$ cat config.mk
export PLATFORM = ihp-sg13g2
export DESIGN_NAME = div_seq
export DESIGN_NICKNAME = d
export VERILOG_FILES = /design/src/rtl/div_seq.sv
export SDC_FILE = /design/constraint.sdc
export NUM_CORES = 1
export LEC_CHECK = 0
export ABC_AREA = 1
export BUFFER_PORTS_ARGS = -buffer_cell sg13g2_buf_4
export CAP_MARGIN = 5
export CORE_MARGIN = 25
export CORE_UTILIZATION = 30
export CTS_BUF_LIST = sg13g2_buf_16
export DETAILED_ROUTE_END_ITERATION = 8
export GPL_TIMING_DRIVEN = 0
export PLACE_DENSITY = 0.49
export SYNTH_ARGS = -nofsm -noshare
export SYNTH_HDL_FRONTEND = slang
export SYNTH_SLANG_ARGS = --single-unit
export TNS_END_PERCENT = 1
$ cat constraint.sdc
create_clock -name clk -period 3.69 [get_ports clk]
set_input_delay 0 -clock clk [delete_from_list [all_inputs] [get_ports clk]]
set_output_delay 0 -clock clk [all_outputs]
set_load 0.03 [all_outputs]
$ cat src/rtl/div_seq.sv
// Multi-cycle radix-2 restoring divider for RV32M DIV/DIVU/REM/REMU.
// Optional macro DIV_EARLY_OUT_EN adds a |rs1| < |rs2| shortcut at accept.
module div_seq #(
    parameter int XLEN  = 32,
    parameter int CNT_W = $clog2(XLEN)
) (
    input  logic            clk,
    input  logic            rst_n,
    input  logic            start,
    input  logic            flush,
    input  logic [1:0]      op,
    input  logic [XLEN-1:0] rs1,
    input  logic [XLEN-1:0] rs2,
    output logic            busy,
    output logic            done,
    output logic [XLEN-1:0] result
);

    typedef enum logic [1:0] {IDLE, CALC, FIX, DONE} state_t;

    state_t          state;
    logic [XLEN-1:0] rem_q, quot_q, dvsr_q, res_pend;
    logic [CNT_W-1:0] cnt;
    logic            quot_neg, rem_neg, op_rem;

    logic            sgn, div0, ovf, early;
    logic [XLEN-1:0] mag1, mag2, spec_res, q_fix, r_fix;
    logic [XLEN:0]   shifted, diff;
    logic            ge;

    assign busy = (state == CALC) || (state == FIX);

    // Accept-time decode: magnitudes and the shortcut cases
    assign sgn  = ~op[0];
    assign mag1 = (sgn && rs1[XLEN-1]) ? -rs1 : rs1;
    assign mag2 = (sgn && rs2[XLEN-1]) ? -rs2 : rs2;
    assign div0 = (rs2 == '0);
    assign ovf  = sgn && (rs1 == {1'b1, {(XLEN-1){1'b0}}}) && (rs2 == '1);
`ifdef DIV_EARLY_OUT_EN
    assign early = !div0 && (mag1 < mag2);
`else
    assign early = 1'b0;
`endif

    always_comb begin
        spec_res = '0;
        if (div0)
            spec_res = op[1] ? rs1 : '1;
        else if (ovf)
            spec_res = op[1] ? '0 : {1'b1, {(XLEN-1){1'b0}}};
        else if (early)
            spec_res = op[1] ? rs1 : '0;
    end

    // One restoring step: partial remainder never exceeds 2*divisor, so the
    // MSB of the XLEN+1 bit difference is a reliable borrow.
    assign shifted = {rem_q, quot_q[XLEN-1]};
    assign diff    = shifted - {1'b0, dvsr_q};
    assign ge      = ~diff[XLEN];

    assign q_fix = quot_neg ? -quot_q : quot_q;
    assign r_fix = rem_neg  ? -rem_q  : rem_q;

    // result is committed only in DONE so a flush anywhere leaves it intact
    always_ff @(posedge clk or negedge rst_n) begin
        if (!rst_n) begin
            state    <= IDLE;
            done     <= 1'b0;
            result   <= '0;
            rem_q    <= '0;
            quot_q   <= '0;
            dvsr_q   <= '0;
            res_pend <= '0;
            cnt      <= '0;
            quot_neg <= 1'b0;
            rem_neg  <= 1'b0;
            op_rem   <= 1'b0;
        end else if (flush) begin
            state <= IDLE;
            done  <= 1'b0;
        end else begin
            done <= 1'b0;
            case (state)
                IDLE: begin
                    if (start) begin
                        op_rem <= op[1];
                        if (div0 || ovf || early) begin
                            res_pend <= spec_res;
                            state    <= DONE;
                        end else begin
                            rem_q    <= '0;
                            quot_q   <= mag1;
                            dvsr_q   <= mag2;
                            quot_neg <= sgn & (rs1[XLEN-1] ^ rs2[XLEN-1]);
                            rem_neg  <= sgn & rs1[XLEN-1];
                            cnt      <= CNT_W'(XLEN - 1);
                            state    <= CALC;
                        end
                    end
                end
                CALC: begin
                    rem_q  <= ge ? diff[XLEN-1:0] : shifted[XLEN-1:0];
                    quot_q <= {quot_q[XLEN-2:0], ge};
                    cnt    <= cnt - 1'b1;
                    if (cnt == '0)
                        state <= FIX;
                end
                FIX: begin
                    res_pend <= op_rem ? r_fix : q_fix;
                    state    <= DONE;
                end
                DONE: begin
                    done   <= 1'b1;
                    result <= res_pend;
                    state  <= IDLE;
                end
                default: state <= IDLE;
            endcase
        end
    end

endmodule

==> reports/qor.yml, run 1 <==
outcome: "finished, violations left"
failed_checks: "fanout limit, setup timing"
gr-total-overflow: 0
cts_buffers: 49
dieArea_sq_um: 105000
routed.top_layer: "Metal5"
seq_area_frac_synth_pct: 37.1
clockBufferDepth: 3
syn_nets: 1759
place_inst: 1908
utilization_pct: 40.5
num_io_pins: 104
cts-root-buf: "buf_16"
rsz0062_at_grt: "yes"
cpPeakStageDelay_ns: 0.13
grt_max_degree: 17
drv_slew: 0
num_rows: 72
final_nets: 2263
via_per_inst: 5.99
floorplan.initialDensity_pct: 30.3
yosys.area_share.simple_pct: 25.5
layout_worst_path_cycle_share_pct: 104
io_buffers: 103
drt_iter0_drc: 831
leakage_nw: 2990
synth-xor-area-share_pct: 3.86
clk_latency_ns: 0.29
wl_metal2_um: 31400
drv_cap: 0
antenna_left: 0
wl_um: 64800
cts_tree: "done"
worstPathRequired_ns: 3.86
finalHoldViolCount: 0
grt_pass1_vias: 12551
wl_per_cell_um: 29.4
drive_gt1_share_pct: 19.2
drv_fanout: 1
gr-usage-all-layers_pct: 7.58
tap_cells: 0
finalPower_mw: 11.1
wl_metal3_um: 29200
gp_congestion: 0.500
areaGrowthSynthToFinish_pct: 33.7
die_h_um: 324
worst_pin_slew_ns: 0.410
place_hpwl_um: 50100
antenna_found_initial: 0
final_cells: 2202
setup_viol: 2
ys_types: 40
vdd_ir_drop_max_v: 0.0129
synth-warning-count: 1
cellPowerDensity_nw_per_um2: 367
antenna_cells: 0
max_freq_ghz: 0.260
drcViolationCount: 0
synth_comb_area_leader: "simple AND/OR/NAND/NOR gates"
vias: 13187
cp_max_fo: 4
die_w_um: 324
crit_arrival_ns: 4.02
synth_compound_area_share_pct: 21.2
fin_skew_ns: 0.00573
syn-instance-count: 1689
synth.avg_cell_area_sq_um: 13.4
clkSinkCount: 171
start_kind: "primary input"
max_slew_margin_pct: 83.7
cpMostUsedCell: "buf_1"
syn_area_sq_um: 22600
synth.mux.area_fraction_pct: 0.169
cts_max_level: 5
end_kind: "register"
ys_seq_elements: 171
min_period_ns: 3.84
crit_type: "in2reg"
drtPass1Iterations: 4
hold_class: "in2reg"
path_clk_slew_ns: 0.02
final_common_cell: "buf_1"
grt_first_pass_wirelength_um: 91900
core_sq_um: 74500
setup_ws_ns: -0.153
critPathSlowestCell: "a221oi_1"
place_ws_ns: -0.876
wl_metal4_um: 4240
final_cell_mix: "buf_1, o21ai_1, nand2_1"
==> cells in the mapped netlist (all sizes together) <==
master	number	share of area, %
xnor2	39	2.5
nand3	112	4.5
and2	10	0.40
o21ai	237	9.5
nand2	248	8.3
nor2	190	6.7
or3	2	0.12
inv	194	5.1
nand3b	30	1.7
xor2	21	1.4
nor3	16	1.0
nor2b	10	0.42
a22oi	23	1.1
a21oi	194	8.5
or2	1	0.048
a21o	3	0.17
nor4	4	0.19
buf	100	6.8
dlygate4sd2	3	0.19
a221oi	30	1.9
dfrbpq	171	37
nand4	8	0.39
and3	2	0.11
mux2	2	0.17
nand2b	39	1.7
==> worst max-delay path, delay by kind of cell <==
kind,cells,cell delay [ns]
AOI/OAI and AO/OA,3,0.24
buffers and inverters,47,3.50
and+or+nand+nor,3,0.23
==> timing repair <==
action | in CTS | in global routing
hold endpoints to repair | 66 | 0
setup buffers | 8 | 161
pin swaps | 9 | 56
endpoints found under the setup margin | 124 | 133
gates cloned | 0 | 0
gates resized for setup | 24 | 90
hold buffers | 68 | 0
==> per-stage QoR <==
step	setup TNS [ns]	instance area [sq um]	hold WS [ns]
floorplan	0	22600	0.0970
global placement	-8.21	24000	0.194
detailed placement	-73.76	24900	0.196
CTS	-0.136	28400	0.00375
global route	-9.10	30100	0.0182
finish	-0.184	30100	0.0273
==> sequential cells by signal, indices dropped and copies added (netlist names) <==
name / flops
quot_q: 32
rem_q: 32
dvsr_q: 32
cnt: 5
state: 2
quot_neg: 1
op_rem: 1
done: 1
res_pend: 32
rem_neg: 1
result: 32
==> power breakdown <==
| group | internal [mW] | switching (mW) | total [mW] |
|---|---|---|---|
| Combinational | 1.96 | 2.59 | 4.55 |
| Clock | 1.93 | 0.761 | 2.70 |
| Sequential | 3.50 | 0.334 | 3.83 |
==> per-layer routing <==
| metal | GRT usage [%] | up-vias |
|---|---|---|
| Metal5 | 0 | - |
| Metal4 | 0.465 | 3 |
| Metal3 | 12.6 | 457 |
| Metal2 | 17.7 | 5925 |
| Metal1 | - | 6802 |
==> worst paths after layout <==
| path | startpoint | to | slack, ns | cells past startpoint |
|---|---|---|---|---|
| max in group asynchronous | rst_n | dvsr_q[24] | 2.73 | 5 |
| min in group asynchronous | rst_n | res_pend[18] | 0.29 | 3 |
| worst min-delay path | rs2[1] | dvsr_q[1] | 0.03 | 4 |
| worst max-delay path | rs1[0] | quot_q[3] | -0.15 | 53 |
| worst max register to register | quot_q[0] | res_pend[31] | 0.06 | 37 |
| worst min register to register | res_pend[7] | result[7] | 0.29 | 2 |
==> area by class of cell <==
cell class / count / area, sq um
Multi-Input combinational cell: 1221 / 11500
Inverter: 194 / 1150
Timing Repair Buffer: 453 / 5160
Clock buffer: 49 / 2220
Buffer: 103 / 1630
Sequential cell: 171 / 8380
Clock inverter: 11 / 59.9
Fill cell: 4724 / 44300
==> logic make-up (layout without fill, tap and decap cells) <==
kind of cell / after synthesis / after routing
mux: 2 / 2
flops: 171 / 171
compound gates: 487 / 487
buf+inv: 297 / 810
simple gates: 672 / 672
xor+xnor: 60 / 60
Note: power is estimated with default switching activity, not from simulation.
==> run 2: changes to the inputs <==
--- a/config.mk
+++ b/config.mk
@@ -7,8 +7,8 @@
 export LEC_CHECK = 0
 export ABC_AREA = 1
 export BUFFER_PORTS_ARGS = -buffer_cell sg13g2_buf_4
-export CAP_MARGIN = 5
-export CORE_MARGIN = 25
+export CAP_MARGIN = 25
+export CORE_MARGIN = 20
 export CORE_UTILIZATION = 30
 export CTS_BUF_LIST = sg13g2_buf_16
 export DETAILED_ROUTE_END_ITERATION = 8
==> run 2 against run 1 <==
  * The flow finishes with violations (fanout limit)
  * Register-to-register slack worse by 0.03 ns
  * Clock skew increased by 0.011 ns
  * Critical path depth decreased by 13
  * Sequential share of layout area rose by 1.1 points
  * Clock power about the same
  * Critical path type is now reg2reg
  * Highest routed layer is now Metal4
==> reports/qor.yml, run 2 (synthesis results as in run 1) <==
final_cell_mix: "o21ai_1, nand2_1, buf_1"
cpPeakStageDelay_ns: 0.22
grt_max_degree: 17
p_sw_mw: 3.69
worstPathRequired_ns: 3.87
core_sq_um: 73400
place_ws_ns: -0.794
wl_metal4_um: 2880
place_inst: 1908
drv_slew: 0
grt-busiest-layer: "Metal2"
start_kind: "register"
tap_cells: 0
path_clk_slew_ns: 0.02
final_cells: 2088
wl_per_cell_um: 29.6
cp_max_fo: 3
min_period_ns: 3.66
final_common_cell: "o21ai_1"
antenna_cells: 0
floorplan.initialDensity_pct: 30.7
setup_viol: 0
dieArea_sq_um: 98700
max_freq_ghz: 0.273
drive_gt1_share_pct: 20.3
drcViolationCount: 0
drv_cap: 0
crit_type: "reg2reg"
wl_um: 61800
antenna_found_initial: 0
metal3_usage_pct: 13.4
cts_tree: "done"
gr-usage-all-layers_pct: 8.12
setup-tns-final_ns: 0
die_w_um: 314
finalHoldViolCount: 0
clkSinkCount: 171
via_per_inst: 6.05
fillers: 4707
io_buffers: 103
cts_max_level: 5
fin_skew_ns: 0.0166
grtUsagemetal2_pct: 19.4
setup_ws_ns: 0.0262
clockBufferDepth: 3
min_from: "rs1[2]"
rsz0062_at_grt: "yes"
combPwrFrac_pct: 40.7
swShare_pct: 33.4
layout_worst_path_cycle_share_pct: 99.3
grt.metal4_usage_pct: 0.341
clk_latency_ns: 0.30
die_h_um: 314
final_nets: 2149
cellPowerDensity_nw_per_um2: 380
crit_arrival_ns: 3.84
leakage_nw: 2970
hold_class: "in2reg"
gr-total-overflow: 0
grt_first_pass_wirelength_um: 91400
cts_buffers: 49
num_io_pins: 104
cts-root-buf: "buf_16"
p_seq_share_pct: 34.8
drt_iter0_drc: 671
vias: 12626
num_rows: 71
clkPwrFrac_pct: 24.5
wl_metal2_um: 30900
failed_checks: "fanout limit"
critPathLaunch: "rem_q[1]"
critPathSlowestCell: "o21ai_1"
utilization_pct: 39.6
end_kind: "register"
cpMostUsedCell: "nor2_2"
gp_congestion: 0.498
outcome: "finished, violations left"
drtPass1Iterations: 4
areaGrowthSynthToFinish_pct: 28.8
vdd_ir_drop_max_v: 0.0105
drv_fanout: 1
place_area_sq_um: 24900
worst_pin_slew_ns: 0.410
timing.rr.start: "rem_q[1]"
antenna_left: 0
design_area_sq_um: 29000
p_int_mw: 7.35
grt_pass1_vias: 12683
place_hpwl_um: 49500
max_slew_margin_pct: 83.7
wl_metal3_um: 28100
## run 2: per-layer routing
| layer | vias to the layer above | part of all wire, % |
|---|---|---|
| Metal4 | 0 | 4.7 |
| Metal2 | 5739 | 50 |
| Metal5 | - | 0 |
| Metal3 | 309 | 45 |
| Metal1 | 6578 | - |
## run 2: path summary, 6_finish.rpt
check                               endpoint  depth (start not counted)  slack, ns
min in group asynchronous         quot_q[25]                          2       0.18
worst max-delay path            res_pend[31]                         40       0.03
worst max register to register  res_pend[31]                         40       0.03
max in group asynchronous          dvsr_q[0]                          5       2.68
worst min-delay path               quot_q[2]                          4       0.02
worst min register to register     result[7]                          2       0.29
## run 2: timing repair
item / CTS / global route
pin swaps: 6 / 44
setup endpoints to repair: 111 / 132
hold buffers: 63 / 0
resized for setup: 20 / 80
setup buffers: 5 / 52
hold endpoints to repair: 71 / 0
## run 2: final cells by class
type | count | area (sq um) | share of cell area, %
multi-input cells | 1221 | 11600 | 39.8
flip-flops and latches | 171 | 8380 | 28.9
repair buffers | 339 | 4090 | 14.1
clock buffers | 49 | 2220 | 7.65
plain buffers | 103 | 1580 | 5.44
inverters | 194 | 1160 | 3.98
clock inverters | 11 | 59.9 | 0.206
## run 2: per-stage QoR
stage,total power [mW],hold slack [ns]
floorplan,6.57,0.0970
global placement,7.65,0.196
detailed placement,7.83,0.193
CTS,10.6,0.00140
global route,11.7,0.0199
finish,11.0,0.0176
## run 2: power by group through the flow
stage,registers [mW],clock network [mW],logic [mW]
final,3.84,2.71,4.49
after CTS,3.84,2.74,4.06
after detailed placement,3.86,0,3.97
after global placement,3.86,0,3.79
after floorplan,3.90,0,2.67
after global routing,3.91,2.82,4.96
## run 2: critical path: cells and delay by family (launching register included)
kind            cells  cell delay [ns]
compound gates      7             0.72
simple gates       24             2.24
flops               1             0.19
buf+inv             9             0.36
==> run 3: changes to the inputs <==
--- a/config.mk
+++ b/config.mk
@@ -11,8 +11,8 @@
 export CORE_MARGIN = 20
 export CORE_UTILIZATION = 30
 export CTS_BUF_LIST = sg13g2_buf_16
+export CTS_CLUSTER_SIZE = 8
 export DETAILED_ROUTE_END_ITERATION = 8
-export GPL_TIMING_DRIVEN = 0
 export PLACE_DENSITY = 0.49
 export SYNTH_ARGS = -nofsm -noshare
 export SYNTH_HDL_FRONTEND = slang
==> run 3 against run 2 <==
  * The run still ends with fanout limit unresolved
  * Power is 4.6% higher
  * Largest power group unchanged
  * Sequential cell count is the same
  * Die area did not move
  * Clock skew is 0.012 ns lower
  * Global-route usage shrank 1.4 points
  * Clock power shrank 1%
==> reports/qor.yml, run 3 (synthesis results as in run 1) <==
outcome: "finished, violations left"
failed_checks: "fanout limit"
crit_arrival_ns: 3.84
drcViolationCount: 0
dieArea_sq_um: 98700
grt_pass1_vias: 12054
min_period_ns: 3.67
fin_skew_ns: 0.00496
swShare_pct: 33.5
via_per_inst: 5.84
setup_ws_ns: 0.0186
grt_max_degree: 17
floorplan.initialDensity_pct: 30.7
gr-usage-all-layers_pct: 6.76
cts_tree: "done"
r2r_cells: 47
worst_pin_slew_ns: 0.456
antenna_left: 0
areaGrowthSynthToFinish_pct: 28.7
critPathSlowestCell: "dfrbpq_2"
final_nets: 2233
min_path_cells: 4
path_clk_slew_ns: 0.02
antenna_cells: 0
gp_congestion: 0.499
cpPeakStageDelay_ns: 0.20
wl_um: 54600
clkPwrFrac_pct: 23.2
p_int_mw: 7.68
p_seq_share_pct: 33.8
drv_slew: 0
wl_metal4_um: 2360
start_kind: "register"
final_cell_mix: "buf_1, o21ai_1, nand2_1"
io_buffers: 103
p_sw_mw: 3.87
layout_worst_path_cycle_share_pct: 99.5
vias: 12685
crit_type: "reg2reg"
combPwrFrac_pct: 43.0
final_common_cell: "buf_1"
antenna_found_initial: 0
die_w_um: 314
cts_buffers: 49
end_kind: "register"
drv_fanout: 1
drt_iter0_drc: 586
cts_max_level: 5
num_io_pins: 104
worstPathRequired_ns: 3.86
wl_metal2_um: 25900
cts-root-buf: "buf_16"
grt_first_pass_wirelength_um: 79000
drtPass1Iterations: 5
vdd_ir_drop_max_v: 0.0195
finalHoldViolCount: 0
num_rows: 71
drv_cap: 0
utilization_pct: 39.5
setup_viol: 0
cpMostUsedCell: "buf_1"
place_ws_ns: 0.0439
max_slew_margin_pct: 81.8
die_h_um: 314
wl_per_cell_um: 25.1
clk_latency_ns: 0.29
core_sq_um: 73400
rsz0062_at_grt: "yes"
cellPowerDensity_nw_per_um2: 398
max_freq_ghz: 0.272
design_area_sq_um: 29000
clkSinkCount: 171
cp_max_fo: 4
place_hpwl_um: 41300
place_area_sq_um: 24100
drive_gt1_share_pct: 18.0
gr-total-overflow: 0
hold_class: "in2reg"
wl_metal3_um: 26300
clockBufferDepth: 3
leakage_nw: 2960
tap_cells: 0
-- run 3: what timing repair did --
action / 4_1_cts / 5_1_grt
setup buffers: 0 / 169
endpoints found under the hold margin: 66 / 0
hold buffers: 65 / 0
endpoints found under the setup margin: 0 / 130
resized for setup: 0 / 82
-- run 3: cell type report --
type	instances	area [sq um]
clock inverter	11	59.9
inverter	194	1160
sequential	171	8390
clock buffer	49	2220
timing repair buffer	526	5630
multi-input combinational	1221	11600
fill	4699	44400
-- run 3: path summary, 6_finish.rpt --
path / startpoint / to / slack (ns)
min: rs1[30] / quot_q[30] / 0.02
max: rem_q[0] / res_pend[13] / 0.02
min reg2reg: res_pend[20] / result[20] / 0.29
min in group asynchronous: rst_n / quot_q[13] / 0.30
max in group asynchronous: rst_n / cnt[3] / 2.50
max reg2reg: rem_q[0] / res_pend[13] / 0.02
-- run 3: power groups by stage --
stage	Clock, mW	Sequential (mW)	Combinational (mW)
finish	2.67	3.90	4.97
global route	2.79	3.98	5.49
CTS	2.70	3.90	3.77
detailed placement	0	3.91	3.70
global placement	0	3.91	3.67
floorplan	0	3.90	2.67
-- run 3: worst max-delay path: cells and delay by family, from the launching register on --
| family | cells | cell delay (ns) |
|---|---|---|
| buf+inv | 32 | 2.08 |
| flops | 1 | 0.20 |
| compound gates | 3 | 0.24 |
| simple gates | 12 | 1.03 |
-- run 3: per-layer routing --
metal / GRT usage (%) / vias up
Metal1: - / 6719
Metal2: 14.7 / 5628
Metal3: 12.4 / 336
Metal4: 0.121 / 2
Metal5: 0 / -
-- run 3: stage by stage --
stage | power [mW] | hold slack [ns] | setup TNS (ns) | instances
CTS | 10.4 | 0.00233 | 0 | 2004
detailed placement | 7.61 | 0.213 | 0 | 1879
global placement | 7.58 | 0.211 | 0 | 1879
global route | 12.3 | 0.0158 | -2.16 | 2172
finish | 11.6 | 0.0228 | 0 | 2172
floorplan | 6.57 | 0.0970 | 0 | 1689
